The PDK used here is ASAP7 with modified .lib files: the timing, capacitance and power values were changed, while the .lef, .gds and wire RC files are unchanged. All results below are for the modified .lib, and differ from what the original PDK gives.

[src/rtl/spi_adc_scan_reader_if.sv]
// Sample capture stream from the SPI ADC scan reader towards the logger.
// The master side drives each completed sample and its channel tag.
interface spi_adc_scan_reader_if #(
    parameter int unsigned DATA_W = 16,
    parameter int unsigned CH_W   = 4
);
    logic [DATA_W-1:0] data_out;
    logic [CH_W-1:0]   data_ch;
    logic              data_valid;

    modport master (output data_out, data_ch, data_valid);
    modport slave  (input  data_out, data_ch, data_valid);
endinterface

[src/rtl/spi_adc_scan_reader.sv]
// SPI master for serial ADCs: scans NUM_CH channels per trigger, reading DATA_W-bit samples
// MSB-first, with nCS released for CLK_DIV cycles between channels.
module spi_adc_scan_reader #(
    parameter int unsigned DATA_W  = 16,
    parameter int unsigned NUM_CH  = 4,
    parameter int unsigned CH_W    = 4,
    parameter int unsigned CLK_DIV = 8
) (
    input  logic                  clk,
    input  logic                  reset,
    input  logic                  enable,
    input  logic                  trig_mode,
    input  logic                  start,
    input  logic                  nDRDY,
    input  logic                  SDIN,
    output logic                  SCLK,
    output logic                  nCS,
    output logic [CH_W-1:0]       adc_ch,
    spi_adc_scan_reader_if.master cap,
    output logic                  busy,
    output logic                  overrun
);
    localparam int unsigned      DIV_W    = (CLK_DIV > 1) ? $clog2(CLK_DIV) : 1;
    localparam int unsigned      BIT_W    = $clog2(DATA_W);
    localparam logic [DIV_W-1:0] DIV_LAST = DIV_W'(CLK_DIV - 1);
    localparam logic [BIT_W-1:0] BIT_LAST = BIT_W'(DATA_W - 1);
    localparam logic [CH_W-1:0]  CH_LAST  = CH_W'(NUM_CH - 1);

    typedef enum logic [2:0] {IDLE, SETUP, SHIFT, HOLD, GAP} state_t;

    state_t            state, state_n;
    logic [DIV_W-1:0]  div_cnt, div_n;
    logic [BIT_W-1:0]  bit_cnt, bit_n;
    logic [CH_W-1:0]   ch, ch_n;
    logic [DATA_W-1:0] shift_q, shift_n, dout_q, dout_n;
    logic [CH_W-1:0]   dch_q, dch_n;
    logic              sclk_q, sclk_n, ncs_q, ncs_n, busy_q, busy_n;
    logic              dvalid_q, dvalid_n, ovr_q, ovr_n;
    logic [2:0]        drdy_sync;
    logic              drdy_fall, trig, div_end;

    // Two synchroniser flops plus one history flop for the falling-edge detector.
    always_ff @(posedge clk or posedge reset) begin
        if (reset) drdy_sync <= '1;
        else       drdy_sync <= {drdy_sync[1:0], nDRDY};
    end

    assign drdy_fall = drdy_sync[2] & ~drdy_sync[1];
    assign trig      = enable & (trig_mode ? start : drdy_fall);
    assign div_end   = (div_cnt == DIV_LAST);

    always_comb begin
        state_n  = state;
        div_n    = div_cnt;
        bit_n    = bit_cnt;
        ch_n     = ch;
        sclk_n   = sclk_q;
        shift_n  = shift_q;
        dout_n   = dout_q;
        dch_n    = dch_q;
        dvalid_n = 1'b0;
        ovr_n    = ovr_q;
        if (trig) ovr_n = (state != IDLE);
        unique case (state)
            IDLE: if (trig) begin
                state_n = SETUP;
                ch_n    = '0;
                div_n   = '0;
            end
            SETUP: if (div_end) begin
                state_n = SHIFT;
                div_n   = '0;
                bit_n   = '0;
            end else begin
                div_n = div_cnt + DIV_W'(1);
            end
            SHIFT: if (!div_end) begin
                div_n = div_cnt + DIV_W'(1);
            end else begin
                div_n = '0;
                if (!sclk_q) begin
                    sclk_n  = 1'b1;
                    shift_n = {shift_q[DATA_W-2:0], SDIN};
                end else begin
                    sclk_n = 1'b0;
                    if (bit_cnt == BIT_LAST) state_n = HOLD;
                    else                     bit_n   = bit_cnt + BIT_W'(1);
                end
            end
            HOLD: if (div_end) begin
                state_n  = GAP;
                div_n    = '0;
                dout_n   = shift_q;
                dch_n    = ch;
                dvalid_n = 1'b1;
            end else begin
                div_n = div_cnt + DIV_W'(1);
            end
            GAP: if (div_end) begin
                div_n = '0;
                if (ch == CH_LAST) begin
                    state_n = IDLE;
                end else begin
                    state_n = SETUP;
                    ch_n    = ch + CH_W'(1);
                end
            end else begin
                div_n = div_cnt + DIV_W'(1);
            end
            default: state_n = IDLE;
        endcase
        // Pin-level outputs are registered from the next state so they change glitch-free.
        ncs_n  = !((state_n == SETUP) || (state_n == SHIFT) || (state_n == HOLD));
        busy_n = (state_n != IDLE);
    end

    always_ff @(posedge clk or posedge reset) begin
        if (reset) begin
            state    <= IDLE;
            div_cnt  <= '0;
            bit_cnt  <= '0;
            ch       <= '0;
            sclk_q   <= 1'b0;
            ncs_q    <= 1'b1;
            busy_q   <= 1'b0;
            shift_q  <= '0;
            dout_q   <= '0;
            dch_q    <= '0;
            dvalid_q <= 1'b0;
            ovr_q    <= 1'b0;
        end else begin
            state    <= state_n;
            div_cnt  <= div_n;
            bit_cnt  <= bit_n;
            ch       <= ch_n;
            sclk_q   <= sclk_n;
            ncs_q    <= ncs_n;
            busy_q   <= busy_n;
            shift_q  <= shift_n;
            dout_q   <= dout_n;
            dch_q    <= dch_n;
            dvalid_q <= dvalid_n;
            ovr_q    <= ovr_n;
        end
    end

    assign SCLK           = sclk_q;
    assign nCS            = ncs_q;
    assign adc_ch         = ch;
    assign busy           = busy_q;
    assign overrun        = ovr_q;
    assign cap.data_out   = dout_q;
    assign cap.data_ch    = dch_q;
    assign cap.data_valid = dvalid_q;
endmodule

[src/flat_wrapper.sv]
// flat-port wrapper written by rule: the top's interface ports become plain ports
module spi_adc_scan_reader_flat 
#(
    parameter int unsigned DATA_W  = 16,
    parameter int unsigned NUM_CH  = 4,
    parameter int unsigned CH_W    = 4,
    parameter int unsigned CLK_DIV = 8
)
  (clk, reset, enable, trig_mode, start, nDRDY, SDIN, SCLK, nCS, adc_ch, busy, overrun, cap_data_out, cap_data_ch, cap_data_valid);
  spi_adc_scan_reader_if #(.DATA_W(DATA_W), .CH_W(CH_W)) cap_i ();
  input  logic clk;
  input  logic reset;
  input  logic enable;
  input  logic trig_mode;
  input  logic start;
  input  logic nDRDY;
  input  logic SDIN;
  output logic SCLK;
  output logic nCS;
  output logic [CH_W-1:0] adc_ch;
  output logic busy;
  output logic overrun;
  output wire logic [$bits(cap_i.data_out)-1:0] cap_data_out;
  output wire logic [$bits(cap_i.data_ch)-1:0] cap_data_ch;
  output wire logic [$bits(cap_i.data_valid)-1:0] cap_data_valid;
  assign cap_data_out = cap_i.data_out;
  assign cap_data_ch = cap_i.data_ch;
  assign cap_data_valid = cap_i.data_valid;
  spi_adc_scan_reader #(.DATA_W(DATA_W), .NUM_CH(NUM_CH), .CH_W(CH_W), .CLK_DIV(CLK_DIV)) u_core (.clk(clk), .reset(reset), .enable(enable), .trig_mode(trig_mode), .start(start), .nDRDY(nDRDY), .SDIN(SDIN), .SCLK(SCLK), .nCS(nCS), .adc_ch(adc_ch), .cap(cap_i), .busy(busy), .overrun(overrun));
endmodule
[config.mk]
export PLATFORM = asap7
export DESIGN_NAME = spi_adc_scan_reader_flat
export DESIGN_NICKNAME = d
export VERILOG_FILES = /design/src/rtl/spi_adc_scan_reader_if.sv /design/src/rtl/spi_adc_scan_reader.sv /design/src/flat_wrapper.sv
export SDC_FILE = /design/constraint.sdc
export NUM_CORES = 1
export LEC_CHECK = 0
export BUFFER_PORTS_ARGS = -buffer_cell BUFx2_ASAP7_75t_R
export CAP_MARGIN = 5
export CORE_MARGIN = 2
export CORE_UTILIZATION = 30
export CORNER = TC
export CTS_CLUSTER_SIZE = 24
export DETAILED_ROUTE_END_ITERATION = 7
export PLACE_DENSITY = 0.48
export SKIP_CTS_REPAIR_TIMING = 1
export SLEW_MARGIN = 30
export SYNTH_ARGS = -nofsm -noshare
export SYNTH_HDL_FRONTEND = slang
export SYNTH_SLANG_ARGS = --single-unit
export TC_NLDM_LIB_FILES = /design/modified/asap7sc7p5t_AO_RVT_TT_nldm_211120.lib /design/modified/asap7sc7p5t_INVBUF_RVT_TT_nldm_220122.lib /design/modified/asap7sc7p5t_OA_RVT_TT_nldm_211120.lib /design/modified/asap7sc7p5t_SIMPLE_RVT_TT_nldm_211120.lib /design/modified/asap7sc7p5t_SEQ_RVT_TT_nldm_220123.lib
[constraint.sdc]
# times in ps, capacitances in fF
create_clock -name clk -period 320 [get_ports clk]
set_clock_uncertainty 10 [all_clocks]
set_input_delay 80 -clock clk [delete_from_list [all_inputs] [get_ports clk]]
set_output_delay 80 -clock clk [all_outputs]
set_load 5 [all_outputs]
[asap7_excerpts/config.mk]
# From asap7/config.mk (excerpt)
# A value set with ?= is a default, which the design's own settings replace.
export DONT_USE_CELLS          = *x1p*_ASAP7* *xp*_ASAP7*
export DONT_USE_CELLS          += SDF* ICG*
export MIN_ROUTING_LAYER       ?= M2
export MIN_CLK_ROUTING_LAYER   ?= M4
export MAX_ROUTING_LAYER       ?= M7
[asap7_excerpts/tech.lef]
# From asap7/lef/asap7_tech_1x_201209.lef (excerpt)
LAYER M1
  TYPE ROUTING ;
  DIRECTION VERTICAL ;
  PITCH 0.036 ;
  WIDTH 0.018 ;
END M1
LAYER M2
  TYPE ROUTING ;
  DIRECTION HORIZONTAL ;
  WIDTH 0.018 ;
  PITCH 0.045 0.036 ;
END M2
LAYER M3
  TYPE ROUTING ;
  DIRECTION VERTICAL ;
  PITCH 0.036 ;
  WIDTH 0.018 ;
END M3
LAYER M4
  TYPE ROUTING ;
  DIRECTION HORIZONTAL ;
  PITCH 0.048 ;
  WIDTH 0.024 ;
END M4
LAYER M5
  TYPE ROUTING ;
  DIRECTION VERTICAL ;
  PITCH 0.048 ;
  WIDTH 0.024 ;
END M5
LAYER M6
  TYPE ROUTING ;
  DIRECTION HORIZONTAL ;
  PITCH 0.064 ;
  WIDTH 0.032 ;
END M6
LAYER M7
  TYPE ROUTING ;
  DIRECTION VERTICAL ;
  PITCH 0.064 ;
  WIDTH 0.032 ;
  TYPE ROUTING ;
  DIRECTION VERTICAL ;
END M7
# From asap7/lef/asap7sc7p5t_28_R_1x_220121a.lef (excerpt)
SITE asap7sc7p5t
  CLASS CORE ;
  SIZE 0.054 BY 0.270 ;
END asap7sc7p5t
[asap7_excerpts/setRC.tcl]
# From asap7/setRC.tcl (excerpt)
# Resistance in kohm and capacitance in fF, per um of wire. Final timing uses extracted values instead.
set_layer_rc -layer M2 -resistance 4.62311E-02 -capacitance 1.84542E-01
set_layer_rc -layer M3 -resistance 3.63251E-02 -capacitance 1.53955E-01
set_layer_rc -layer M4 -resistance 2.03083E-02 -capacitance 1.89434E-01
set_layer_rc -layer M5 -resistance 1.93005E-02 -capacitance 1.71593E-01
set_layer_rc -layer M6 -resistance 1.18619E-02 -capacitance 1.76146E-01
set_layer_rc -layer M7 -resistance 1.25311E-02 -capacitance 1.47030E-01
set_wire_rc -signal -resistance 3.23151E-02 -capacitance 1.73323E-01
set_wire_rc -clock -resistance 5.13971E-02 -capacitance 1.44549E-01
[asap7_excerpts/modified/cells.lib]
/* modified .lib (not the original values) */
/* Excerpt of the modified library that the flow read. It holds, for a selection of cell families,
   the type with the most total area after synthesis (run 1). Some cells of the worst setup path
   after layout (run 1) are included. Some of that path's arcs have their delay table, with only the
   index points near the path's slews and loads. The other tables are samples, cut to their first
   index points. Units and nominal conditions, the same in each file, are given once. Other cells,
   attributes and tables are omitted. */
/* /design/modified/asap7sc7p5t_AO_RVT_TT_nldm_211120.lib (modified) */
library (asap7sc7p5t_AO_RVT_TT_nldm_211120) {
  delay_model : table_lookup;
  capacitive_load_unit (1,ff);
  leakage_power_unit : "1pW";
  time_unit : "1ps";
  voltage_unit : "1V";
  input_threshold_pct_fall : 50;
  input_threshold_pct_rise : 50;
  nom_voltage : 0.7;
  output_threshold_pct_fall : 50;
  output_threshold_pct_rise : 50;
  slew_lower_threshold_pct_fall : 10;
  slew_lower_threshold_pct_rise : 10;
  slew_upper_threshold_pct_fall : 90;
  slew_upper_threshold_pct_rise : 90;
  lu_table_template (delay_template_7x7_x1) {
    variable_1 : input_net_transition;
    variable_2 : total_output_net_capacitance;
  }
  cell (AOI21x1_ASAP7_75t_R) {
    area : 0.11664;
    leakage_power () {
      value : 99.028;
    }
    pin (Y) {
      direction : output;
      function : "(!A1 * !B) + (!A2 * !B)";
      timing () {
        related_pin : "A1";
        timing_sense : negative_unate;
        timing_type : combinational;
        cell_rise (delay_template_7x7_x1) {
          index_1 ("5, 10, 20");
          index_2 ("0.36, 0.72");
          values ( \
            "5.75679, 6.83339", \
            "6.63551, 7.70189", \
            "7.94661, 9.23034" \
          );
        }
      }
    }
    pin (A1) {
      direction : input;
      capacitance : 1.4574;
    }
    pin (A2) {
      direction : input;
      capacitance : 1.26191;
    }
    pin (B) {
      direction : input;
      capacitance : 1.48602;
    }
  }
}
/* /design/modified/asap7sc7p5t_INVBUF_RVT_TT_nldm_220122.lib (modified) */
library (asap7sc7p5t_INVBUF_RVT_TT_nldm_211120) {
  lu_table_template (delay_template_7x7_x1) {
    variable_1 : input_net_transition;
    variable_2 : total_output_net_capacitance;
  }
  cell (BUFx6f_ASAP7_75t_R) {
    area : 0.1458;
    leakage_power () {
      value : 274.212;
    }
    pin (Y) {
      direction : output;
      function : "A";
      timing () {
        related_pin : "A";
        timing_sense : positive_unate;
        timing_type : combinational;
        cell_rise (delay_template_7x7_x1) {
          index_1 ("40, 80, 160");
          index_2 ("11.52, 23.04");
          values ( \
            "22.0347, 27.6202", \
            "26.9263, 32.519", \
            "33.5202, 39.1315" \
          );
        }
      }
    }
    pin (A) {
      direction : input;
      capacitance : 1.16678;
    }
  }
  cell (INVx1_ASAP7_75t_R) {
    area : 0.04374;
    leakage_power () {
      value : 26.6026;
    }
    pin (Y) {
      direction : output;
      function : "!A";
      timing () {
        related_pin : "A";
        timing_sense : negative_unate;
        timing_type : combinational;
        cell_rise (delay_template_7x7_x1) {
          index_1 ("10, 20, 40");
          index_2 ("11.52, 23.04, 46.08");
          values ( \
            "34.4658, 64.8386, 125.642", \
            "36.878, 67.339, 128.071", \
            "41.8837, 72.2247, 133.19" \
          );
        }
      }
    }
    pin (A) {
      direction : input;
      capacitance : 0.8617;
    }
  }
}
/* /design/modified/asap7sc7p5t_OA_RVT_TT_nldm_211120.lib (modified) */
library (asap7sc7p5t_OA_RVT_TT_nldm_211120) {
  lu_table_template (delay_template_7x7_x1) {
    variable_1 : input_net_transition;
    variable_2 : total_output_net_capacitance;
  }
  power_lut_template (power_template_7x7_x1) {
    variable_1 : input_transition_time;
    variable_2 : total_output_net_capacitance;
  }
  cell (OA21x2_ASAP7_75t_R) {
    area : 0.10206;
    leakage_power () {
      value : 80.0199;
    }
    pin (Y) {
      direction : output;
      function : "(A1 * B) + (A2 * B)";
      timing () {
        related_pin : "A2";
        timing_sense : positive_unate;
        timing_type : combinational;
        cell_rise (delay_template_7x7_x1) {
          index_1 ("20, 40");
          index_2 ("1.44, 2.88, 5.76");
          values ( \
            "15.8013, 18.137, 22.1399", \
            "19.1885, 21.5561, 25.5888" \
          );
        }
      }
      internal_power () {
        related_pin : "B";
        when : "(!A1 * A2)";
        rise_power (power_template_7x7_x1) {
          index_1 ("5, 10");
          index_2 ("1.44, 2.88");
          values ( \
            "0.178497, 0.187123", \
            "0.174692, 0.183058" \
          );
        }
      }
    }
    pin (A1) {
      direction : input;
      capacitance : 0.63234;
    }
    pin (A2) {
      direction : input;
      capacitance : 0.666776;
    }
    pin (B) {
      direction : input;
      capacitance : 0.652826;
    }
  }
}
/* /design/modified/asap7sc7p5t_SIMPLE_RVT_TT_nldm_211120.lib (modified) */
library (asap7sc7p5t_SIMPLE_RVT_TT_nldm_211120) {
  lu_table_template (delay_template_7x7_x1) {
    variable_1 : input_net_transition;
    variable_2 : total_output_net_capacitance;
  }
  power_lut_template (power_template_7x7_x1) {
    variable_1 : input_transition_time;
    variable_2 : total_output_net_capacitance;
  }
  cell (AND2x2_ASAP7_75t_R) {
    area : 0.08748;
    leakage_power () {
      value : 91.3695;
    }
    pin (Y) {
      direction : output;
      function : "(A * B)";
      timing () {
        related_pin : "A";
        timing_sense : positive_unate;
        timing_type : combinational;
        cell_rise (delay_template_7x7_x1) {
          index_1 ("5, 10, 20");
          index_2 ("1.44, 2.88, 5.76");
          values ( \
            "18.2481, 21.613, 27.4593", \
            "19.3856, 22.7404, 28.6091", \
            "21.5535, 24.9025, 30.7563" \
          );
        }
      }
    }
    pin (A) {
      direction : input;
      capacitance : 0.642824;
    }
    pin (B) {
      direction : input;
      capacitance : 0.700008;
    }
  }
  cell (NAND2x1_ASAP7_75t_R) {
    area : 0.08748;
    leakage_power () {
      value : 41.9683;
    }
    pin (Y) {
      direction : output;
      function : "(!A) + (!B)";
      timing () {
        related_pin : "A";
        timing_sense : negative_unate;
        timing_type : combinational;
        cell_rise (delay_template_7x7_x1) {
          index_1 ("5, 10, 20");
          index_2 ("0.72, 1.44, 2.88");
          values ( \
            "6.95266, 8.93867, 12.8123", \
            "8.10197, 10.1532, 14.0139", \
            "10.553, 12.5655, 16.474" \
          );
        }
      }
      internal_power () {
        related_pin : "B";
        rise_power (power_template_7x7_x1) {
          index_1 ("5, 10, 20");
          index_2 ("0.72, 1.44, 2.88");
          values ( \
            "0.126032, 0.131045, 0.135106", \
            "0.121074, 0.125002, 0.129545", \
            "0.116169, 0.119157, 0.123685" \
          );
        }
      }
    }
    pin (A) {
      direction : input;
      capacitance : 0.980281;
    }
    pin (B) {
      direction : input;
      capacitance : 0.980428;
    }
  }
  cell (NOR2x1_ASAP7_75t_R) {
    area : 0.08748;
    leakage_power () {
      value : 68.9328;
    }
    pin (Y) {
      direction : output;
      function : "(!A * !B)";
      timing () {
        related_pin : "A";
        timing_sense : negative_unate;
        timing_type : combinational;
        cell_rise (delay_template_7x7_x1) {
          index_1 ("5, 10, 20");
          index_2 ("0.72, 1.44");
          values ( \
            "9.59102, 12.4904", \
            "11.1448, 14.0671", \
            "13.6119, 16.8636" \
          );
        }
      }
    }
    pin (A) {
      direction : input;
      capacitance : 0.951292;
    }
    pin (B) {
      direction : input;
      capacitance : 0.966321;
    }
  }
  cell (OR3x1_ASAP7_75t_R) {
    area : 0.08748;
    leakage_power () {
      value : 59.2719;
    }
    pin (Y) {
      direction : output;
      function : "(A) + (B) + (C)";
    }
    pin (A) {
      direction : input;
      capacitance : 0.697981;
    }
    pin (B) {
      direction : input;
      capacitance : 0.652613;
    }
    pin (C) {
      direction : input;
      capacitance : 0.652951;
    }
  }
  cell (OR3x2_ASAP7_75t_R) {
    area : 0.10206;
    pin (Y) {
      direction : output;
      function : "(A) + (B) + (C)";
      timing () {
        related_pin : "B";
        timing_sense : positive_unate;
        timing_type : combinational;
        cell_fall (delay_template_7x7_x1) {
          index_1 ("40, 80");
          index_2 ("2.88, 5.76");
          values ( \
            "36.4989, 41.6637", \
            "42.9677, 48.29" \
          );
        }
      }
    }
    pin (A) {
      direction : input;
      capacitance : 0.697923;
    }
    pin (B) {
      direction : input;
      capacitance : 0.650312;
    }
    pin (C) {
      direction : input;
      capacitance : 0.684955;
    }
  }
  cell (TIEHIx1_ASAP7_75t_R) {
    area : 0.04374;
    leakage_power () {
      value : 0.5261;
    }
    pin (H) {
      direction : output;
      function : "1";
    }
  }
  cell (XNOR2x2_ASAP7_75t_R) {
    area : 0.16038;
    leakage_power () {
      value : 125.365;
    }
    pin (Y) {
      direction : output;
      function : "(A * B) + (!A * !B)";
      timing () {
        related_pin : "A";
        timing_sense : positive_unate;
        timing_type : combinational;
        when : "B";
        cell_rise (delay_template_7x7_x1) {
          index_1 ("5, 10, 20");
          index_2 ("1.44, 2.88");
          values ( \
            "14.0768, 16.4524", \
            "14.819, 17.1943", \
            "16.2641, 18.6316" \
          );
        }
      }
    }
    pin (A) {
      direction : input;
      capacitance : 1.21582;
    }
    pin (B) {
      direction : input;
      capacitance : 1.17544;
    }
  }
}
/* /design/modified/asap7sc7p5t_SEQ_RVT_TT_nldm_220123.lib (modified) */
library (asap7sc7p5t_SEQ_RVT_TT_nldm_220123) {
  lu_table_template (delay_template_7x7) {
    variable_1 : input_net_transition;
    variable_2 : total_output_net_capacitance;
  }
  power_lut_template (passive_power_template_7x1) {
    variable_1 : input_transition_time;
  }
  cell (DFFASRHQNx1_ASAP7_75t_R) {
    area : 0.37908;
    leakage_power () {
      value : 158.705;
    }
    pin (QN) {
      direction : output;
      function : "IQN";
      timing () {
        related_pin : "CLK";
        timing_sense : non_unate;
        timing_type : rising_edge;
        cell_fall (delay_template_7x7) {
          index_1 ("10, 20");
          index_2 ("1.44, 2.88, 5.76");
          values ( \
            "46.6892, 53.7774, 64.2521", \
            "49.3092, 56.3988, 66.8754" \
          );
        }
      }
    }
    pin (CLK) {
      direction : input;
      capacitance : 0.601769;
      internal_power () {
        when : "(!D * !RESETN * !SETN * !QN)";
        rise_power (passive_power_template_7x1) {
          index_1 ("5, 10, 20");
          values ( \
            "0.248323, 0.24562, 0.241082" \
          );
        }
      }
    }
    pin (D) {
      direction : input;
      capacitance : 0.730183;
    }
    pin (RESETN) {
      direction : input;
      capacitance : 0.961727;
    }
    pin (SETN) {
      direction : input;
      capacitance : 1.40329;
    }
    ff (IQN,IQNN) {
      clear : "!SETN";
      clocked_on : "CLK";
      next_state : "!D";
      preset : "!RESETN";
    }
  }
}
# results with the modified .lib
== Cells and area after synthesis (run 1), for the excerpt's cell types ==
{| class="wikitable"
|+ Cells by type
! library cell !! count !! area (um^2)
|-
| DFFASRHQNx1 || 58 || 21.987
|-
| OA21x2 || 29 || 2.960
|-
| NAND2x1 || 28 || 2.449
|-
| AOI21x1 || 17 || 1.983
|-
| INVx1 || 42 || 1.837
|-
| AND2x2 || 17 || 1.487
|-
| BUFx6f || 5 || 0.729
|-
| OR3x1 || 7 || 0.612
|-
| NOR2x1 || 5 || 0.437
|-
| XNOR2x2 || 2 || 0.321
|-
| OR3x2 || 1 || 0.102
|-
| TIEHIx1 || 1 || 0.044
|-
| types not in the excerpt (25) || 66 || 8.267
|-
| total || 278 || 43.215
|}

== Cell delays on the worst setup path of the routed design (run 1) ==
Loads are pin plus wire capacitance. Wire resistance can move a delay away from a plain table lookup.

* Path kind: register to register
* Launch clock arrival: 42.9 ps

{| class="wikitable"
|+ Arc by arc
! library cell !! timing arc !! edges !! wire delay to the input (ps) !! input slew (ps) !! fanout !! load capacitance (fF) !! cell delay (ps) !! arrival at the output (ps)
|-
| DFFASRHQNx1 || CLK to QN || rise to fall || 0.0 || 17.1 || 6 || 5.32 || 64.3 || 107.3
|-
| OR3x2 || B to Y || fall to fall || 0.3 || 43.5 || 7 || 5.35 || 41.2 || 148.7
|-
| OR4x2 || D to Y || fall to fall || 0.5 || 23.0 || 2 || 2.68 || 41.2 || 190.4
|-
| INVx1 || A to Y || fall to rise || 0.3 || 17.3 || 13 || 12.76 || 37.3 || 228.0
|-
| BUFx6f || A to Y || rise to rise || 2.8 || 82.7 || 17 || 15.31 || 27.6 || 258.3
|-
| OA21x2 || A2 to Y || rise to rise || 3.7 || 24.1 || 1 || 0.83 || 15.5 || 277.6
|}

* Arrival: 277.6 ps
* Required time: 339.5 ps
* Setup slack: 61.9 ps

# results with the modified .lib
==> impl_results.md, run 1 <==
- Fill cells: approximately 700
- CP arrival: roughly 280 ps
- Drt first-iter violations: 47
- Post-DP HPWL: 584.7 um
- RR Startpoint: u_core.div_cnt[0]
- Starting density of the core: between 30% and 40%
- Fin worst setup slack: about 62 ps
- Ys Warns: 1
- Critical-path top delay cell: DFFASRHQNx1
- Die W: 16.00 um
- Worst-path clk slew: 17 ps
- Routed via count: roughly 2.7k
- First-pass DRT Iterations: 3
- Critical path launch point type: flip-flop
- CTS root buf: BUFx4
- Gr usage total: 4.007%
- RSZ-0062 raised after global routing: no
- Count of state elements after synthesis: just under 60
- Total core area: between 100 and 150 um^2
- CP Class: reg2reg
- Setup TNS: 0 ps
- Family with the most delay on the worst path: simple AND/OR/NAND/NOR gates
- Peak fanout along the critical path: 17
- Die height: 16.00 um
- Slew @ Worst Pin: approximately 120 ps
- Placer Congestion: ~0.52
- Most frequent cells in the layout: DFFASRHQNx1, TIEHIx1, INVx1
- Final Hold Fails: 0
- Critical Path Start: u_core.div_cnt[0]
- Final antenna-violating net count: 0
- Die footprint: ~260 um^2
- # rows: 43
- DP Cell Count: between 400 and 500
- Via density: between 5 and 6
- HP Start: nDRDY
- Final routed DRC violation total: 0
- Ports: 36
- Fmax: ~3.9 GHz
- Worst IR drop on VDD: 1742 uV
- Crit-path cells: OR3x2, OR4x2, INVx1, BUFx6f, OA21x2
- Max Buffers Root-to-Sink: 2
- Final std cells w/o fill: between 400 and 500
- Leakage: 24.95 nW
- CTS tree: done
- Peak per-stage delay on the critical path: roughly 64 ps
- MaxCap Viol Count: 0
- Port bufs: 35
- Critical Path Sink Type: flip-flop
- Tmin final: roughly 260 ps
- First-pass GRT wire length: about 1300 um
- Library cells used by synthesis: 37
- Final core utilization: a little under two fifths
- Post-Place Setup Slack: ~65 ps
- Post-DP Area: approximately 50 um^2
- Final Instance Area: about 52 um^2
- PwrDens: between 5000 and 6000 mW/mm^2
- H-Tree Level Count: 3
- Clock sinks: a little under 60
- Ant diodes: 0
- Worst EP required: 340 ps
- Netlist Area Pre-Place: around 43 um^2
- Final wirelength: 796 um
- Vias in the first global route: ~2.6k
- Largest net degree at the start of global routing: 24
- Slew Viols, Final: 0
- Final setup violation count: 0
- Power, Total: around 0.30 mW
- Drt wl/cell: ~1.7 um
- Hold slack final: 25.84 ps
- Gr ovfl total: 0
- Post-synthesis sequential area ratio: between 50% and 60%
- Final period util: about 81%
- TritonCTS Buffers: 9
- Worst-skew pair later-pin latency: 44 ps
- Share of layout cells above drive strength 1: roughly 35%
- Status: complete, no violations
- Area grow syn2layout: 19.70%
- Max-Slew Margin vs Limit: roughly 64%
- Post-Synthesis Cells: 278
- Buf/Inv on CP: 2
- Worst min path class: in2reg
- Mapped Avg Cell Area: between 0.15 and 0.2 um^2
- Nets: 383
## synth_stat cells (all sizes together)
library cell,instances,share of area [%]
DFFASRHQN,58,51
INV,42,4.3
OA21,29,6.8
NAND2,28,5.7
AND2,25,6.1
AOI21,17,4.6
BUF,13,3.5
AND3,8,1.6
OR3,8,1.7
OR4,7,1.7
AO21,6,1.2
NOR2,6,1.3
OAI21,5,1.3
AND4,3,0.71
OA31,3,1.5
AO31,2,1.1
AO32,2,0.54
AOI211,2,0.81
OA211,2,0.54
XNOR2,2,0.74
AO211,1,0.54
AO221,1,0.34
AO33,1,0.34
NOR3,1,0.37
OA222,1,0.40
OA33,1,0.34
OAI22,1,0.34
OR2,1,0.20
OR5,1,0.27
TIEHI,1,0.10
## sequential cells by signal (all words and copies together), names as in the netlist, 3 cells and up
| register | cells |
|---|---|
| u_core.div_cnt | 3 |
| u_core.drdy_sync | 3 |
| u_core.cap.data_out | 16 |
| u_core.cap.data_ch | 4 |
| u_core.bit_cnt | 4 |
| u_core.shift_q | 16 |
| u_core.state | 3 |
| u_core.adc_ch | 4 |
## final timing paths
check	endpoint	slack, ps	cells past startpoint
min in group asynchronous	u_core.cap.data_out[0]	45	2
hold reg to reg	u_core.drdy_sync[1]	26	1
max in group asynchronous	u_core.cap.data_out[13]	185	3
setup reg to reg	u_core.cap.data_out[10]	62	5
hold / removal	u_core.drdy_sync[0]	26	1
setup / recovery	u_core.cap.data_out[10]	62	5
## cell families after synthesis
group                  Yosys count  share of synthesized area, %
AO/OA/AOI/OAI                   74                         20.78
flip-flops                      58                         50.88
other                            1                        0.1012
buffers and inverters           55                         7.794
XOR/XNOR                         2                        0.7422
AND/OR/NAND/NOR                 88                         19.70
## metal layers
layer | global-route usage [%] | routed length (um) | up-vias
M1 | - | - | 1059
M2 | 8.508 | 320 | 1543
M3 | 7.881 | 391 | 102
M4 | 1.373 | 56 | 32
M5 | 1.805 | 28 | 0
M6 | 0 | 0 | 0
M7 | 0 | 0 | -
## layout make-up
cell class                      count  area (um^2)  area share (%)
Clock buffer                       11        1.327           2.565
Sequential cell                    58        21.99           42.50
Inverter                           42        1.852           3.579
Timing Repair Buffer               43        3.368           6.511
Clock inverter                      5       0.3353          0.6483
Tie cell                           58        2.537           4.904
Tap cell                           86        2.508           4.848
Multi-Input combinational cell    164        17.82           34.44
## power breakdown
group          leakage [nW]  internal, mW  total [mW]  switching, mW
clock                  1.30        0.0559       0.155         0.0993
combinational          18.8       0.00284      0.0174         0.0145
sequential             4.88         0.121       0.123        0.00129
No activity file was read; power rests on OpenSTA's default activity.
==> run 2: changes to the inputs <==
- PLACE_DENSITY: 0.48 -> 0.5
- clock period: 320 -> 235 ps (I/O delays scaled with it)
# results with the modified .lib
==> impl_results.md, run 2 (same netlist as run 1, synthesis figures left out) <==
- Leakage: about 26 nW
- Nets: between 300 and 400
- Setup TNS: 0 ps
- Fmax: roughly 4.5 GHz
- Gr ovfl total: 0
- Die W: 16.00 um
- Share of layout cells above drive strength 1: a little over a third
- Drt wl/cell: approximately 1.7 um
- CTS tree: done
- Port bufs: 35
- CTS root buf: BUFx4
- Final wirelength: 786 um
- Final std cells w/o fill: around 470
- Clock sinks: 58
- H-Tree Level Count: 3
- PwrDens: around 7500 mW/mm^2
- Final setup violation count: 0
- Critical path launch point type: flip-flop
- Worst IR drop on VDD: about 2800 uV
- TritonCTS Buffers: 9
- Via density: 5.755
- Fill cells: 706
- Max-Slew Margin vs Limit: 76.71%
- Vias in the first global route: roughly 2.5k
- Placer Congestion: roughly 0.5
- Max Buffers Root-to-Sink: 2
- RSZ-0062 raised after global routing: no
- Tmin final: roughly 220 ps
- Ports: 36
- Die height: roughly 16 um
- Status: complete, no violations
- Total core area: about 140 um^2
- CP arrival: roughly 240 ps
- First-pass DRT Iterations: 4
- Worst-skew pair later-pin latency: roughly 44 ps
- MaxCap Viol Count: 0
- Final Hold Fails: 0
- Largest net degree at the start of global routing: 42
- # rows: 43
- Final period util: 95.05%
- Worst-path clk slew: approximately 16 ps
- Worst EP required: about 250 ps
- First-pass GRT wire length: about 1300 um
- Slew Viols, Final: 0
- Gr usage total: between 3 and 4%
- Die footprint: roughly 260 um^2
- Starting density of the core: a little under a third
- Worst min path class: in2reg
- DP Cell Count: ~460
- Routed via count: ~2.7k
- Post-DP HPWL: between 500 and 600 um
- Area grow syn2layout: 20.82%
- Ant diodes: 0
- Most frequent cells in the layout: DFFASRHQNx1, TIEHIx1, INVx1
- Drt first-iter violations: 29
- Final antenna-violating net count: 0
- Slew @ Worst Pin: roughly 75 ps
- Critical Path Sink Type: flip-flop
- Peak fanout along the critical path: 17
- Final routed DRC violation total: 0
- CP Class: reg2reg
[run 2: changes by cell type in the layout (fill, tap and decap cells not counted), sizes merged]
cell / before / now
BUF: 54 / 60
[run 2: path summary, 6_finish.rpt]
| check | startpoint | to | slack [ps] | cells past startpoint |
|---|---|---|---|---|
| worst min register to register | u_core.drdy_sync[0] | u_core.drdy_sync[1] | 26 | 1 |
| worst max-delay path | u_core.div_cnt[1] | u_core.shift_q[8] | 12 | 4 |
| max in group asynchronous | reset | u_core.cap.data_out[13] | 141 | 3 |
| worst max register to register | u_core.div_cnt[1] | u_core.shift_q[8] | 12 | 4 |
| min in group asynchronous | reset | u_core.div_cnt[1] | 18 | 2 |
| worst min-delay path | nDRDY | u_core.drdy_sync[0] | 5 | 1 |
[run 2: cell type report]
type                            instances  area, um^2  area share (%)
Inverter                               42       1.852           3.546
Tie cell                               58       2.537           4.859
Multi-Input combinational cell        164       17.82           34.12
Tap cell                               86       2.508           4.803
Clock inverter                          5      0.3499          0.6702
Timing Repair Buffer                   49       3.951           7.568
Clock buffer                           11       1.210           2.318
Sequential cell                        58       21.99           42.11
[run 2: report_power, final]
group | total [mW] | internal (mW) | leakage [nW] | switching, mW
Sequential | 0.167 | 0.165 | 4.88 | 0.00179
Combinational | 0.0239 | 0.00405 | 19.7 | 0.0198
Clock | 0.201 | 0.0685 | 1.18 | 0.133
Total | 0.392 | 0.238 | 25.7 | 0.154
[run 2: worst max-delay path: stages (launching register included)]
cell	delay (ps)
DFFASRHQNx1	49
OR3x2	38
OR4x2	65
AND2x2	35
AOI21x1	9
[run 2: metrics by stage]
stage	total power, mW	utilization (%)	cell area, um^2	setup slack, ps	hold slack [ps]
after floorplan	0.1903	-	45.72	22.39	26.25
after global placement	0.1951	36.56	50.65	15.62	26.78
after detailed placement	0.1953	36.56	50.65	13.30	27.15
after CTS	0.3992	37.68	52.21	11.32	3.305
after global routing	0.4109	37.68	52.21	4.231	1.204
final	0.3923	37.68	52.21	11.64	5.051
[run 2: metal layers]
layer | track usage [%] | routed length [um] | up-vias
M7 | 0 | 0 | -
M6 | 0 | 0 | 0
M5 | 0.9805 | 15 | 0
M4 | 2.534 | 64 | 22
M3 | 7.004 | 361 | 89
M2 | 8.914 | 344 | 1540
M1 | - | - | 1071
